$ cat src/rtl/alu_pkg.sv
// rtl/alu_pkg.sv - shared ALU select codes and arbiter state encoding
package alu_pkg;

    localparam logic [3:0] ADD   = 4'd0;
    localparam logic [3:0] SUB   = 4'd1;
    localparam logic [3:0] SLL   = 4'd2;
    localparam logic [3:0] SLT   = 4'd3;
    localparam logic [3:0] SLTU  = 4'd4;
    localparam logic [3:0] XOR   = 4'd5;
    localparam logic [3:0] SRL   = 4'd6;
    localparam logic [3:0] SRA   = 4'd7;
    localparam logic [3:0] OR    = 4'd8;
    localparam logic [3:0] AND   = 4'd9;
    localparam logic [3:0] PASSB = 4'd10;

    localparam logic [3:0] ALU_SEL_MAX = 4'd10;

    typedef enum logic {
        ST_IDLE = 1'b0,
        ST_EXEC = 1'b1
    } arb_state_t;

    function automatic logic sel_illegal(input logic [3:0] sel);
        return sel > ALU_SEL_MAX;
    endfunction

endpackage

$ cat src/rtl/alu.sv
// rtl/alu.sv - combinational ALU datapath selected by a 4-bit ALUSel code
module alu
    import alu_pkg::*;
#(
    parameter int WIDTH = 32
) (
    input  logic [3:0]       sel,
    input  logic [WIDTH-1:0] a,
    input  logic [WIDTH-1:0] b,
    output logic [WIDTH-1:0] alu_out,
    output logic             a_is_zero
);

    localparam int SHW = $clog2(WIDTH);

    logic [SHW-1:0] shamt;

    // Shifts use only the low log2(WIDTH) bits of b.
    assign shamt     = b[SHW-1:0];
    assign a_is_zero = (a == '0);

    always_comb begin
        alu_out = '0;
        case (sel)
            ADD:   alu_out = a + b;
            SUB:   alu_out = a - b;
            SLL:   alu_out = a << shamt;
            SLT:   alu_out = {{(WIDTH-1){1'b0}}, ($signed(a) < $signed(b))};
            SLTU:  alu_out = {{(WIDTH-1){1'b0}}, (a < b)};
            XOR:   alu_out = a ^ b;
            SRL:   alu_out = a >> shamt;
            SRA:   alu_out = $unsigned($signed(a) >>> shamt);
            OR:    alu_out = a | b;
            AND:   alu_out = a & b;
            PASSB: alu_out = b;
            default: alu_out = '0;
        endcase
    end

endmodule

$ cat src/rtl/alu_arbiter.sv
// rtl/alu_arbiter.sv - round-robin sharing of one ALU between two requesters
module alu_arbiter
    import alu_pkg::*;
#(
    parameter int WIDTH = 32
) (
    input  logic             clk,
    input  logic             rst,

    input  logic             req0_valid,
    output logic             req0_ready,
    input  logic [3:0]       req0_sel,
    input  logic [WIDTH-1:0] req0_a,
    input  logic [WIDTH-1:0] req0_b,
    output logic             rsp0_valid,
    input  logic             rsp0_ready,
    output logic [WIDTH-1:0] rsp0_data,
    output logic             rsp0_zero,
    output logic             rsp0_err,

    input  logic             req1_valid,
    output logic             req1_ready,
    input  logic [3:0]       req1_sel,
    input  logic [WIDTH-1:0] req1_a,
    input  logic [WIDTH-1:0] req1_b,
    output logic             rsp1_valid,
    input  logic             rsp1_ready,
    output logic [WIDTH-1:0] rsp1_data,
    output logic             rsp1_zero,
    output logic             rsp1_err,

    output logic             busy
);

    arb_state_t       state, state_nxt;
    logic             last_grant;
    logic             owner;
    logic [3:0]       op_sel;
    logic [WIDTH-1:0] op_a;
    logic [WIDTH-1:0] op_b;
    logic             op_err;

    logic             elig0, elig1;
    logic             accept;
    logic             acc_owner;
    logic [3:0]       acc_sel;
    logic [WIDTH-1:0] acc_a, acc_b;

    logic [WIDTH-1:0] alu_out;
    logic             a_is_zero;
    logic [WIDTH-1:0] rsp_data_nxt;

    // A requester with a held response is not eligible, so its slot can never be overwritten.
    assign elig0 = req0_valid && !rsp0_valid;
    assign elig1 = req1_valid && !rsp1_valid;

    always_comb begin
        state_nxt  = state;
        req0_ready = 1'b0;
        req1_ready = 1'b0;
        case (state)
            ST_IDLE: begin
                if (!rst) begin
                    if (elig0 && (!elig1 || last_grant)) begin
                        req0_ready = 1'b1;
                    end else if (elig1) begin
                        req1_ready = 1'b1;
                    end
                end
                if (req0_ready || req1_ready) begin
                    state_nxt = ST_EXEC;
                end
            end
            ST_EXEC: state_nxt = ST_IDLE;
            default: state_nxt = ST_IDLE;
        endcase
    end

    assign accept    = req0_ready || req1_ready;
    assign acc_owner = req1_ready;
    assign acc_sel   = acc_owner ? req1_sel : req0_sel;
    assign acc_a     = acc_owner ? req1_a   : req0_a;
    assign acc_b     = acc_owner ? req1_b   : req0_b;
    assign busy      = (state == ST_EXEC);

    always_ff @(posedge clk or posedge rst) begin
        if (rst) begin
            state      <= ST_IDLE;
            last_grant <= 1'b1;
            owner      <= 1'b0;
            op_sel     <= '0;
            op_a       <= '0;
            op_b       <= '0;
            op_err     <= 1'b0;
        end else begin
            state <= state_nxt;
            if (accept) begin
                owner      <= acc_owner;
                last_grant <= acc_owner;
                // Illegal codes are parked as ADD so the ALU never sees them.
                op_sel     <= sel_illegal(acc_sel) ? ADD : acc_sel;
                op_err     <= sel_illegal(acc_sel);
                op_a       <= acc_a;
                op_b       <= acc_b;
            end
        end
    end

    alu #(
        .WIDTH (WIDTH)
    ) u_alu (
        .sel       (op_sel),
        .a         (op_a),
        .b         (op_b),
        .alu_out   (alu_out),
        .a_is_zero (a_is_zero)
    );

    assign rsp_data_nxt = op_err ? '0 : alu_out;

    always_ff @(posedge clk or posedge rst) begin
        if (rst) begin
            rsp0_valid <= 1'b0;
            rsp0_data  <= '0;
            rsp0_zero  <= 1'b0;
            rsp0_err   <= 1'b0;
        end else begin
            if (rsp0_valid && rsp0_ready) begin
                rsp0_valid <= 1'b0;
            end
            if (state == ST_EXEC && !owner) begin
                rsp0_valid <= 1'b1;
                rsp0_data  <= rsp_data_nxt;
                rsp0_zero  <= a_is_zero;
                rsp0_err   <= op_err;
            end
        end
    end

    always_ff @(posedge clk or posedge rst) begin
        if (rst) begin
            rsp1_valid <= 1'b0;
            rsp1_data  <= '0;
            rsp1_zero  <= 1'b0;
            rsp1_err   <= 1'b0;
        end else begin
            if (rsp1_valid && rsp1_ready) begin
                rsp1_valid <= 1'b0;
            end
            if (state == ST_EXEC && owner) begin
                rsp1_valid <= 1'b1;
                rsp1_data  <= rsp_data_nxt;
                rsp1_zero  <= a_is_zero;
                rsp1_err   <= op_err;
            end
        end
    end

endmodule

$ cat config.mk
export PLATFORM = asap7
export DESIGN_NAME = alu_arbiter
export DESIGN_NICKNAME = d
export VERILOG_FILES = /design/src/rtl/alu_pkg.sv /design/src/rtl/alu.sv /design/src/rtl/alu_arbiter.sv
export SDC_FILE = /design/constraint.sdc
export NUM_CORES = 1
export LEC_CHECK = 0
export ABC_AREA = 1
export BUFFER_PORTS_ARGS = -buffer_cell BUFx2_ASAP7_75t_R
export CAP_MARGIN = 20
export CORE_ASPECT_RATIO = 1.75
export CORE_MARGIN = 1.2
export CORE_UTILIZATION = 62
export CORNER = BC
export CTS_BUF_LIST = BUFx16f_ASAP7_75t_R
export CTS_CLUSTER_SIZE = 10
export DETAILED_ROUTE_END_ITERATION = 16
export HOLD_SLACK_MARGIN = 3.0
export PLACE_DENSITY = 0.84
export SLEW_MARGIN = 20
export SYNTH_ARGS = -nofsm -noshare
export SYNTH_HDL_FRONTEND = slang
export SYNTH_SLANG_ARGS = --single-unit
$ cat constraint.sdc
# times in ps, capacitances in fF
create_clock -name clk -period 650 [get_ports clk]
set_clock_uncertainty 10 [all_clocks]
set_input_delay 65 -clock clk [delete_from_list [all_inputs] [get_ports clk]]
set_output_delay 65 -clock clk [all_outputs]
set_load 2 [all_outputs]
# --- Word level (Yosys, flattened, before mapping) ---
# Index checks and enable logic that the tools add are counted.
totals:
  inputBits: 142
  out_inout_bits: 73
  wordCells: 76
  reg_bits: 142
classes:
  n_mux: 21
  n_bitwise: 4
  n_addsub: 2
  n_eq_ne: 10
  magnitude_cmp: 3
  shifts: 3
  n_reduce_logical: 18
ops:
  columns: ["cell", "n"]
  rows:
  - ["one-hot mux 32 bit (11 select lines)", 1]
  - ["two-way mux 32 bit", 3]
  - ["< comparator 32 bit", 2]
  - ["adder 32 bit", 1]
  - ["bitwise AND 32 bit", 1]
  - ["logical NOT 32 bit", 1]
  - ["OR 32 bit", 1]
  - ["<< shifter 32 x 5 -> 32 bit", 1]
  - ["right shift 32 x 5 -> 32 bit", 1]
  - [">>> shifter 32 x 5 -> 32 bit", 1]
  - ["subtractor 32 bit", 1]
  - ["XOR 32 bit", 1]
  - ["equality test 4 x 3 -> 1 bit, second input constant", 4]
  - ["two-way mux 1 bit", 14]
  - ["equality test 4 bit, second input constant", 3]
  - ["equality test 4 x 2 -> 1 bit, second input constant", 2]
  - ["two-way mux 4 bit", 2]
  - ["logical AND 1 bit", 7]
  - ["equality test 4 x 1 -> 1 bit, second input constant", 1]
  - ["> comparator 4 bit, second input constant", 1]
  - ["logical NOT 1 bit", 4]
  - ["logical NOT 4 bit", 1]
  - ["nonzero test 2 bit", 2]
  - ["logical OR 1 bit", 3]
  - ["2 further kinds", 2]

# --- Longest topological paths before layout ---
# Gate-level depths: netlist of run 1.
depth:
  depth_word: 12
  ltp_mapped: 15
  depth_no_buf: 14

# --- Cells and area by module ---
# Synthesis of run 1 repeated with hierarchy kept, for this count alone.
unflattened:
  cells_unflattened: 2812
  area_unflattened_um2: 303.191
modules_own_cells:
  columns: ["module", "n_inst", "cells_per_inst", "area_each_um2", "seq_area_each_um2"]
  rows:
  - ["alu", 1, 2016, 197.924, 0.000]
  - ["alu_arbiter", 1, 796, 105.268, 53.829]

# --- Worst setup path after synthesis of run 1 ---
# No wires, ideal clock.
synth_timing:
  kind: "input port to flip-flop"
  from: "input port rst"
  to: "register op_sel[0]"
  setup_ps: 15.7
  arrival_ps: 531.2
  path_buffers: 0
  t_required_ps: 624.3
  slack_ps: 93.0
  path_stages: 8
  path_cell_list: "INVx1 > AND3x1 > NAND2x1 > NAND2x1 > OAI21x1 > AO21x1 > AO21x1 > OAI22x1"
synth_via:
  elab_chain_len: 6
  word_cells_on_any_way: 10
  cone_classes: "order compare: 1; mux: 8; reduce/logical: 1"
synth_lines:
  columns: ["item", "line_no", "source"]
  rows:
  - ["from (decl)", "alu_arbiter.sv:8", "input logic rst,"]
  - ["two-way mux 1 bit", "alu_arbiter.sv:63", "if (!rst) begin"]
  - ["two-way mux 1 bit (2 in a row)", "alu_arbiter.sv:61", "case (state)"]
  - ["two-way mux 4 bit", "alu_arbiter.sv:81", "assign acc_sel = acc_owner ? req1_sel : req0_sel;"]
  - ["> comparator 4 bit", "alu_pkg.sv:24", "return sel > ALU_SEL_MAX;"]
  - ["two-way mux 4 bit", "alu_arbiter.sv:101", "op_sel <= sel_illegal(acc_sel) ? ADD : acc_sel;"]
  - ["to (signal assigned)", "alu_arbiter.sv:101", null]
  - ["to (decl)", "alu_arbiter.sv:38", "logic [3:0] op_sel;"]
# Parallel ways exist; a longest one is shown, timed or not. The select of a mux whose other input is x is not followed.
# A chain may end at the register's enable or synchronous reset.

# --- Final worst setup path of run 1 ---
layout_timing:
  from: "register op_sel[1]"
  to: "register rsp1_data[28]"
layout_via:
  elab_chain_len: 3
  word_cells_on_any_way: 13
  cone_classes: "eq/ne: 10; mux: 2; reduce/logical: 1"
layout_lines:
  columns: ["item", "line_no", "source"]
  rows:
  - ["equality test 4 bit (tied with other cells)", "alu.sv:24", "case (sel)"]
  - ["one-hot mux 32 bit (11 select lines) (*)", "alu.sv:24", null]
  - ["two-way mux 32 bit (*)", "alu_arbiter.sv:119", "assign rsp_data_nxt = op_err ? '0 : alu_out;"]
  - ["to (signal assigned)", "alu_arbiter.sv:152", "rsp1_data <= rsp_data_nxt;"]
  - ["to (decl)", "alu_arbiter.sv:28", "output logic [WIDTH-1:0] rsp1_data,"]
# Mark *: on every way between the ends. The rest lies on a longest branch, timed or not.

==> impl_metrics.py, run 1 <==
metrics = {
    "run_status": {
        "status": "complete, no violations",
    },
    "cts": {
        "clock_path_buffers": 2,
        "numCtsBuffers": 17,
        "htreeDepth": 4,
        "cts.repair.resized": 0,
        "root_buffer": "BUFx16f",
        "cts_tree": "done",
        "cts.sinks": 142,
        "cts_setup_buffers": 0,
        "cts.clk_slew.worst_paths_ps": 10,
        "ctsHoldBuffers": 0,
        "insertion_delay_ps": 53,
    },
    "run": {
        "drv_cap": 0,
    },
    "global_route": {
        "grt_pass1_vias": 23760,
        "grt-ovfl-total": 0,
        "grt_first_pass_wirelength_um": 13950,
        "grt_usage": 0.1955,
        "grt_max_degree": 78,
    },
    "timing": {
        "rsz0062_at_grt": "false",
        "drv_slew": 0,
        "fin_hold_ws_ps": 7.571,
        "period_needed_ps": 531.5,
        "max_slew_margin": 0.2050,
        "setup_violations": 0,
        "worst_pin_slew_ps": 254.4,
        "clock.fmax_ghz": 1.881,
        "setup_tns_ps": 0,
        "hold_viol_final": 0,
        "finalCritPeriodShare": 0.8177,
    },
    "pwr": {
        "power.leakage_nw": 177.2,
        "pwr-share-comb": 0.800,
        "vdd_drop_max_mv": 7.004,
        "intPower_w": 0.002307,
        "cellPowerDensity_nw_per_um2": 18410,
        "power_frac_seq": 0.128,
        "p_sw_frac": 0.6025,
        "power_frac_clock": 0.072,
        "switchingPower_w": 0.003497,
    },
    "setup_path": {
        "endpoint_kind": "flip-flop",
        "critPathKind": "reg -> reg",
        "startpoint_type": "flip-flop",
        "worstPathArrival_ps": 565,
        "cp_max_fo": 21,
        "crit_required_ps": 684,
        "reg2reg_depth": 12,
    },
    "synthesis": {
        "yosysTopAreaCell": "DFFASRHQNx1",
        "syn_area_um2": 292.4,
        "ys_types": 43,
        "synth-seq-cells": 142,
        "syn_inst": 2589,
        "seq_area_frac_synth": 0.1841,
        "synth_common_cells": "NAND2x1, OAI21x1, NOR2x1",
        "synth-async-reset-ratio": 1.000,
        "avgSynthCellArea_um2": 0.1129,
        "ys.warnings.count": 1,
        "synth_area_leaders": "DFFASRHQNx1, OAI21x1, NAND2x1, AOI21x1, NOR2x1",
        "synth_ff_type": "DFFASRHQNx1",
        "synth_top_area_frac": 0.1841,
        "synth_most_common_cell": "NAND2x1",
    },
    "layout": {
        "drive_gt1_frac": 0.1982,
        "diodes": 0,
        "areaGrowthSynthToFinish_pct": 7.854,
        "nets": 2968,
    },
    "hold_path": {
        "hold_depth": 2,
        "hold_path.class": "in -> reg",
    },
    "floorplanning": {
        "io_pins": 215,
        "die_area_um2": 585.6,
        "dieWidth_um": 18.82,
        "die_h_um": 31.13,
        "core_um2": 463.9,
        "rows": 105,
        "start_util": 0.6303,
    },
    "route": {
        "m2Wirelength_um": 2291,
        "drtIter0Drc": 742,
        "first_pass_iters": 4,
        "m3_wirelength_um": 4821,
        "post-route-drc-count": 0,
        "totalWireLength_um": 9648,
        "vias": 25580,
        "m4RoutedLength_um": 1183,
        "wl_per_cell_um": 3.167,
        "dr.max_layer_used": "M7",
        "ant_nets": 0,
        "via_per_inst": 8.399,
    },
    "placed_design": {
        "routabilityCongestion": 0.7392,
        "dpl.hpwl_um": 8149,
        "port_buffers": 214,
    },
}
==> routing by layer <==
layer | vias up | global-route usage
M2 | 13510 | 0.3294
M3 | 2512 | 0.4137
M5 | 26 | 0.1564
M1 | 8965 | -
M7 | - | 0.01830
M4 | 548 | 0.04587
M6 | 18 | 0.0007378
==> cell type report <==
cell class	count	area (um^2)
tie cells	142	6.211
well taps	210	6.124
inverters	301	13.54
flip-flops and latches	142	53.83
fillers	2473	148.5
multi-input cells	1985	211.2
clock buffers	17	5.453
repair buffers	235	17.61
clock inverters	14	1.385
==> cells in the final DEF, fill, tap and decap left out, types with 5 or more instances in the layout <==
| master | Yosys | final |
|---|---|---|
| OA21x2 | 77 | 77 |
| OAI21x1 | 374 | 374 |
| AND3x1 | 98 | 98 |
| TIEHIx1 | 1 | 142 |
| INVx1 | 281 | 280 |
| OR2x2 | 10 | 10 |
| AND2x2 | 75 | 75 |
| BUFx16f | 0 | 17 |
| AO21x1 | 128 | 128 |
| INVx2 | 18 | 22 |
| NAND2x1 | 376 | 376 |
| AOI22x1 | 10 | 10 |
| NOR2x1 | 304 | 304 |
| INVx3 | 2 | 5 |
| NAND2x2 | 22 | 22 |
| OR3x1 | 8 | 8 |
| AOI211x1 | 10 | 10 |
| OAI22x1 | 9 | 9 |
| OR4x1 | 9 | 9 |
| BUFx3 | 37 | 18 |
| INVx5 | 0 | 5 |
| XNOR2x2 | 17 | 17 |
| NOR2x2 | 21 | 21 |
| AO32x1 | 11 | 11 |
| DFFASRHQNx1 | 142 | 142 |
| XOR2x2 | 45 | 45 |
| AOI21x1 | 237 | 237 |
| NOR3x1 | 18 | 18 |
| AO221x1 | 67 | 67 |
| BUFx2 | 97 | 214 |
| NAND3x1 | 33 | 33 |
==> logic make-up after synthesis <==
family                     Yosys count  synth area share
adders and majority gates            4          0.002294
DFF                                142            0.1841
xor gates and xnor gates            63           0.03461
and+or+nand+nor                    985            0.3178
other                                1         0.0001496
buffers and inverters              461           0.09345
AOI/OAI and AO/OA                  933            0.3676
==> path summary, 6_finish.rpt <==
kind / start / endpoint / slack [ps]
worst max-delay path: op_sel[1] / rsp1_data[28] / 119
worst min-delay path: rsp0_ready / rsp0_valid / 8
worst max register to register: op_sel[1] / rsp1_data[28] / 119
worst min register to register: rsp1_data[11] / rsp1_data[11] / 30
max in group asynchronous: rst / rsp1_data[13] / 468
min in group asynchronous: rst / op_b[17] / 24
==> metrics by stage <==
stage          cell area [um^2]    util  instances  setup slack [ps]  power (W)
6_report                  315.3  0.6798       3046             118.5   0.005805
5_1_grt                   315.3  0.6798       3046             131.0   0.005923
4_1_cts                   315.3  0.6798       3046             148.5   0.005701
2_1_floorplan             298.5       -       2730             93.00   0.004663
3_3_place_gp              308.5  0.6651       3015             158.1   0.005225
3_5_place_dp              308.5  0.6651       3015             154.8   0.005281
==> worst max-delay path, stage by stage, from the launching register on <==
cell	delay (ps)
DFFASRHQNx1	81
INVx1	72
NOR2x2	42
NAND2x1	94
INVx1	78
AOI22x1	30
NAND3x1	15
NOR2x1	15
NAND2x1	10
NOR3x1	22
OAI21x1	19
OAI21x1	16
NAND2x2	7
==> state kept, by name, summed over array words and instances, names as in the netlist, 4 cells and up <==
register and cells:
op_b 32, rsp0_data 32, rsp1_data 32, op_a 32, op_sel 4
==> power by group through the flow <==
stage,sequential [W],clock [W],combinational (W)
after detailed placement,0.000740,0,0.00454
after global routing,0.000746,0.000431,0.00475
final,0.000743,0.000420,0.00464
after floorplan,0.000588,0,0.00408
after global placement,0.000734,0,0.00449
after CTS,0.000733,0.000419,0.00455
No activity file was read; power rests on OpenSTA's default activity.
==> run 2: changes to the inputs <==
--- a/config.mk
+++ b/config.mk
@@ -10,13 +10,13 @@
 export CAP_MARGIN = 20
 export CORE_ASPECT_RATIO = 1.75
 export CORE_MARGIN = 1.2
-export CORE_UTILIZATION = 62
+export CORE_UTILIZATION = 56
 export CORNER = BC
 export CTS_BUF_LIST = BUFx16f_ASAP7_75t_R
 export CTS_CLUSTER_SIZE = 10
 export DETAILED_ROUTE_END_ITERATION = 16
 export HOLD_SLACK_MARGIN = 3.0
-export PLACE_DENSITY = 0.84
+export PLACE_DENSITY = 0.81
 export SLEW_MARGIN = 20
 export SYNTH_ARGS = -nofsm -noshare
 export SYNTH_HDL_FRONTEND = slang
==> constraint.sdc (replaced) <==
# times in ps, capacitances in fF
create_clock -name clk -period 462 [get_ports clk]
set_clock_uncertainty 10 [all_clocks]
set_input_delay 46.2 -clock clk [delete_from_list [all_inputs] [get_ports clk]]
set_output_delay 46.2 -clock clk [all_outputs]
set_load 2 [all_outputs]
==> run 2 against run 1 <==
Final area increased by 3.1%. Highest routed layer unchanged. Routed wire length rose by 0.93%. Clock power grew 45%. Critical path depth is 2 lower. First-iteration DRC count decreased by 6.7%. Maximum frequency increased by 39%. Register-to-register slack got worse by 40 ps. Final cell count increased by 4.2%. Clock-buffer cell count stayed put.
==> impl_metrics.py, run 2 (synthesis gave the netlist of run 1 again) <==
metrics = {
    "run_status": {
        "status": "complete, no violations",
    },
    "layout": {
        "nets": 3083,
        "multi_input_area_um2": 211.2,
        "layout.cells.most_common": "NAND2x1",
        "ff_latch_area_um2": 53.83,
        "layout_common_cells": "NAND2x1, OAI21x1, BUFx2, NOR2x1, INVx1",
        "drive_gt1_frac": 0.2300,
        "nFillCells": 2739,
        "areaGrowthSynthToFinish_pct": 11.20,
        "diodes": 0,
        "utilization": 0.6297,
    },
    "pwr": {
        "cellPowerDensity_nw_per_um2": 25340,
        "switchingPower_w": 0.004957,
        "power.leakage_nw": 183.3,
        "power_frac_seq": 0.124,
        "intPower_w": 0.003281,
        "pwr-share-comb": 0.803,
        "power_frac_clock": 0.074,
        "p_sw_frac": 0.6017,
        "vdd_drop_max_mv": 8.316,
    },
    "timing": {
        "finalCritPeriodShare": 0.8295,
        "max_slew_margin": 0.4315,
        "worst_pin_slew_ps": 181.9,
        "setup_violations": 0,
        "fin_hold_ws_ps": 7.470,
        "layout_setup_ws_ps": 78.76,
        "hold_viol_final": 0,
        "setup_tns_ps": 0,
        "rsz0062_at_grt": "false",
        "clock.fmax_ghz": 2.609,
        "drv_slew": 0,
        "period_needed_ps": 383.2,
    },
    "setup_path": {
        "startpoint_type": "flip-flop",
        "r2r-end": "rsp1_data[22]",
        "crit_end": "rsp1_data[22]",
        "reg2reg_depth": 10,
        "crit_top_cell": "OAI21x1",
        "endpoint_kind": "flip-flop",
        "r2r_slack_ps": 79,
        "crit_required_ps": 485,
        "cpPeakStageDelay_ps": 87,
        "crit_slowest_cell": "DFFASRHQNx1",
        "cp_cell_sequence": "BUFx3, INVx2, BUFx6f, AOI21x1, OAI21x1, NOR2x1, NOR3x1, OAI21x1, OAI21x1, NAND2x1",
        "crit-reg2reg-launch": "op_b[3]",
        "cp_max_fo": 59,
        "startpoint": "op_b[3]",
        "critPathKind": "reg -> reg",
        "worstPathArrival_ps": 406,
    },
    "cts": {
        "cts.sinks": 142,
        "insertion_delay_ps": 53,
        "cts_tree": "done",
        "numCtsBuffers": 17,
        "htreeDepth": 4,
        "clock_path_buffers": 2,
        "cts.clk_slew.worst_paths_ps": 12,
        "root_buffer": "BUFx16f",
        "cts.repair.resized": 0,
        "cts_setup_buffers": 0,
        "ctsHoldBuffers": 104,
    },
    "route": {
        "ant_nets": 0,
        "post-route-drc-count": 0,
        "via_per_inst": 8.233,
        "totalWireLength_um": 9738,
        "vias": 26130,
        "first_pass_iters": 7,
        "wl_per_cell_um": 3.068,
        "drtIter0Drc": 692,
    },
    "placed_design": {
        "place_ws_ps": 116.3,
        "routabilityCongestion": 0.7638,
        "dpl.hpwl_um": 8236,
        "port_buffers": 214,
    },
    "hold_path": {
        "hold_path.class": "in -> reg",
    },
    "floorplanning": {
        "core_um2": 516.3,
        "start_util": 0.5663,
        "dieWidth_um": 19.67,
        "io_pins": 215,
        "die_h_um": 32.63,
        "rows": 111,
        "die_area_um2": 641.8,
    },
    "global_route": {
        "grt_pass1_vias": 24050,
        "grt_usage": 0.1803,
        "grt_first_pass_wirelength_um": 14040,
        "grt-ovfl-total": 0,
        "grt_max_degree": 107,
    },
    "run": {
        "drv_cap": 0,
    },
}
-- run 2: cell count changes in the layout (fill, tap and decap cells not counted), moves of 2 or more --
cell	change
BUFx6f	+4
BUFx3	+6
BUFx2	+104
INVx5	+2
-- run 2: layout make-up --
class,count,area share
Tie cell,142,0.01910
Timing Repair Buffer,350,0.08189
Clock buffer,17,0.01677
Inverter,301,0.04166
Tap cell,222,0.01991
Sequential cell,142,0.1656
Clock inverter,15,0.005516
Multi-Input combinational cell,1985,0.6496
-- run 2: worst min path at each step --
stage | from | end | slack, ps | cells past startpoint
after floorplan | rsp0_data[11] | rsp0_data[11] | 27 | 1
after global placement | rsp0_data[11] | rsp0_data[11] | 28 | 1
after detailed placement | rsp1_data[11] | rsp1_data[11] | 28 | 1
after CTS | req1_a[26] | op_a[26] | 3 | 3
after global routing | req1_a[26] | op_a[26] | 6 | 3
final | req0_b[0] | op_b[0] | 7 | 2
-- run 2: per-layer routing --
| layer | vias to the layer above | wire length [um] | part of all wire | GRT usage |
|---|---|---|---|---|
| M1 | 9196 | - | - | - |
| M4 | 541 | 1215 | 0.12 | 0.04496 |
| M7 | - | 79 | 0.0081 | 0.01268 |
| M3 | 2668 | 4899 | 0.50 | 0.3830 |
| M5 | 22 | 1103 | 0.11 | 0.1278 |
| M6 | 16 | 19 | 0.0020 | 0.001071 |
| M2 | 13690 | 2421 | 0.25 | 0.3168 |
-- run 2: worst max-delay path: cells and delay by family (launching register included) --
family          cells  cell delay, ps
flops               1              87
simple gates        3              41
compound gates      4              87
buf+inv             3              77
-- run 2: stage by stage --
step | power [W] | cells | cell area [um^2]
final | 0.008238 | 3174 | 325.1
after CTS | 0.008096 | 3173 | 324.8
after floorplan | 0.006559 | 2730 | 298.6
after global placement | 0.007330 | 3037 | 310.0
after detailed placement | 0.007406 | 3037 | 310.0
after global routing | 0.008401 | 3174 | 325.1
-- run 2: power by group through the flow --
| stage | Clock, W | Sequential, W | Combinational, W |
|---|---|---|---|
| after CTS | 0.000611 | 0.00101 | 0.00648 |
| final | 0.000608 | 0.00102 | 0.00661 |
| after floorplan | 0 | 0.000824 | 0.00573 |
| after global routing | 0.000627 | 0.00102 | 0.00675 |
| after global placement | 0 | 0.00101 | 0.00632 |
| after detailed placement | 0 | 0.00102 | 0.00639 |
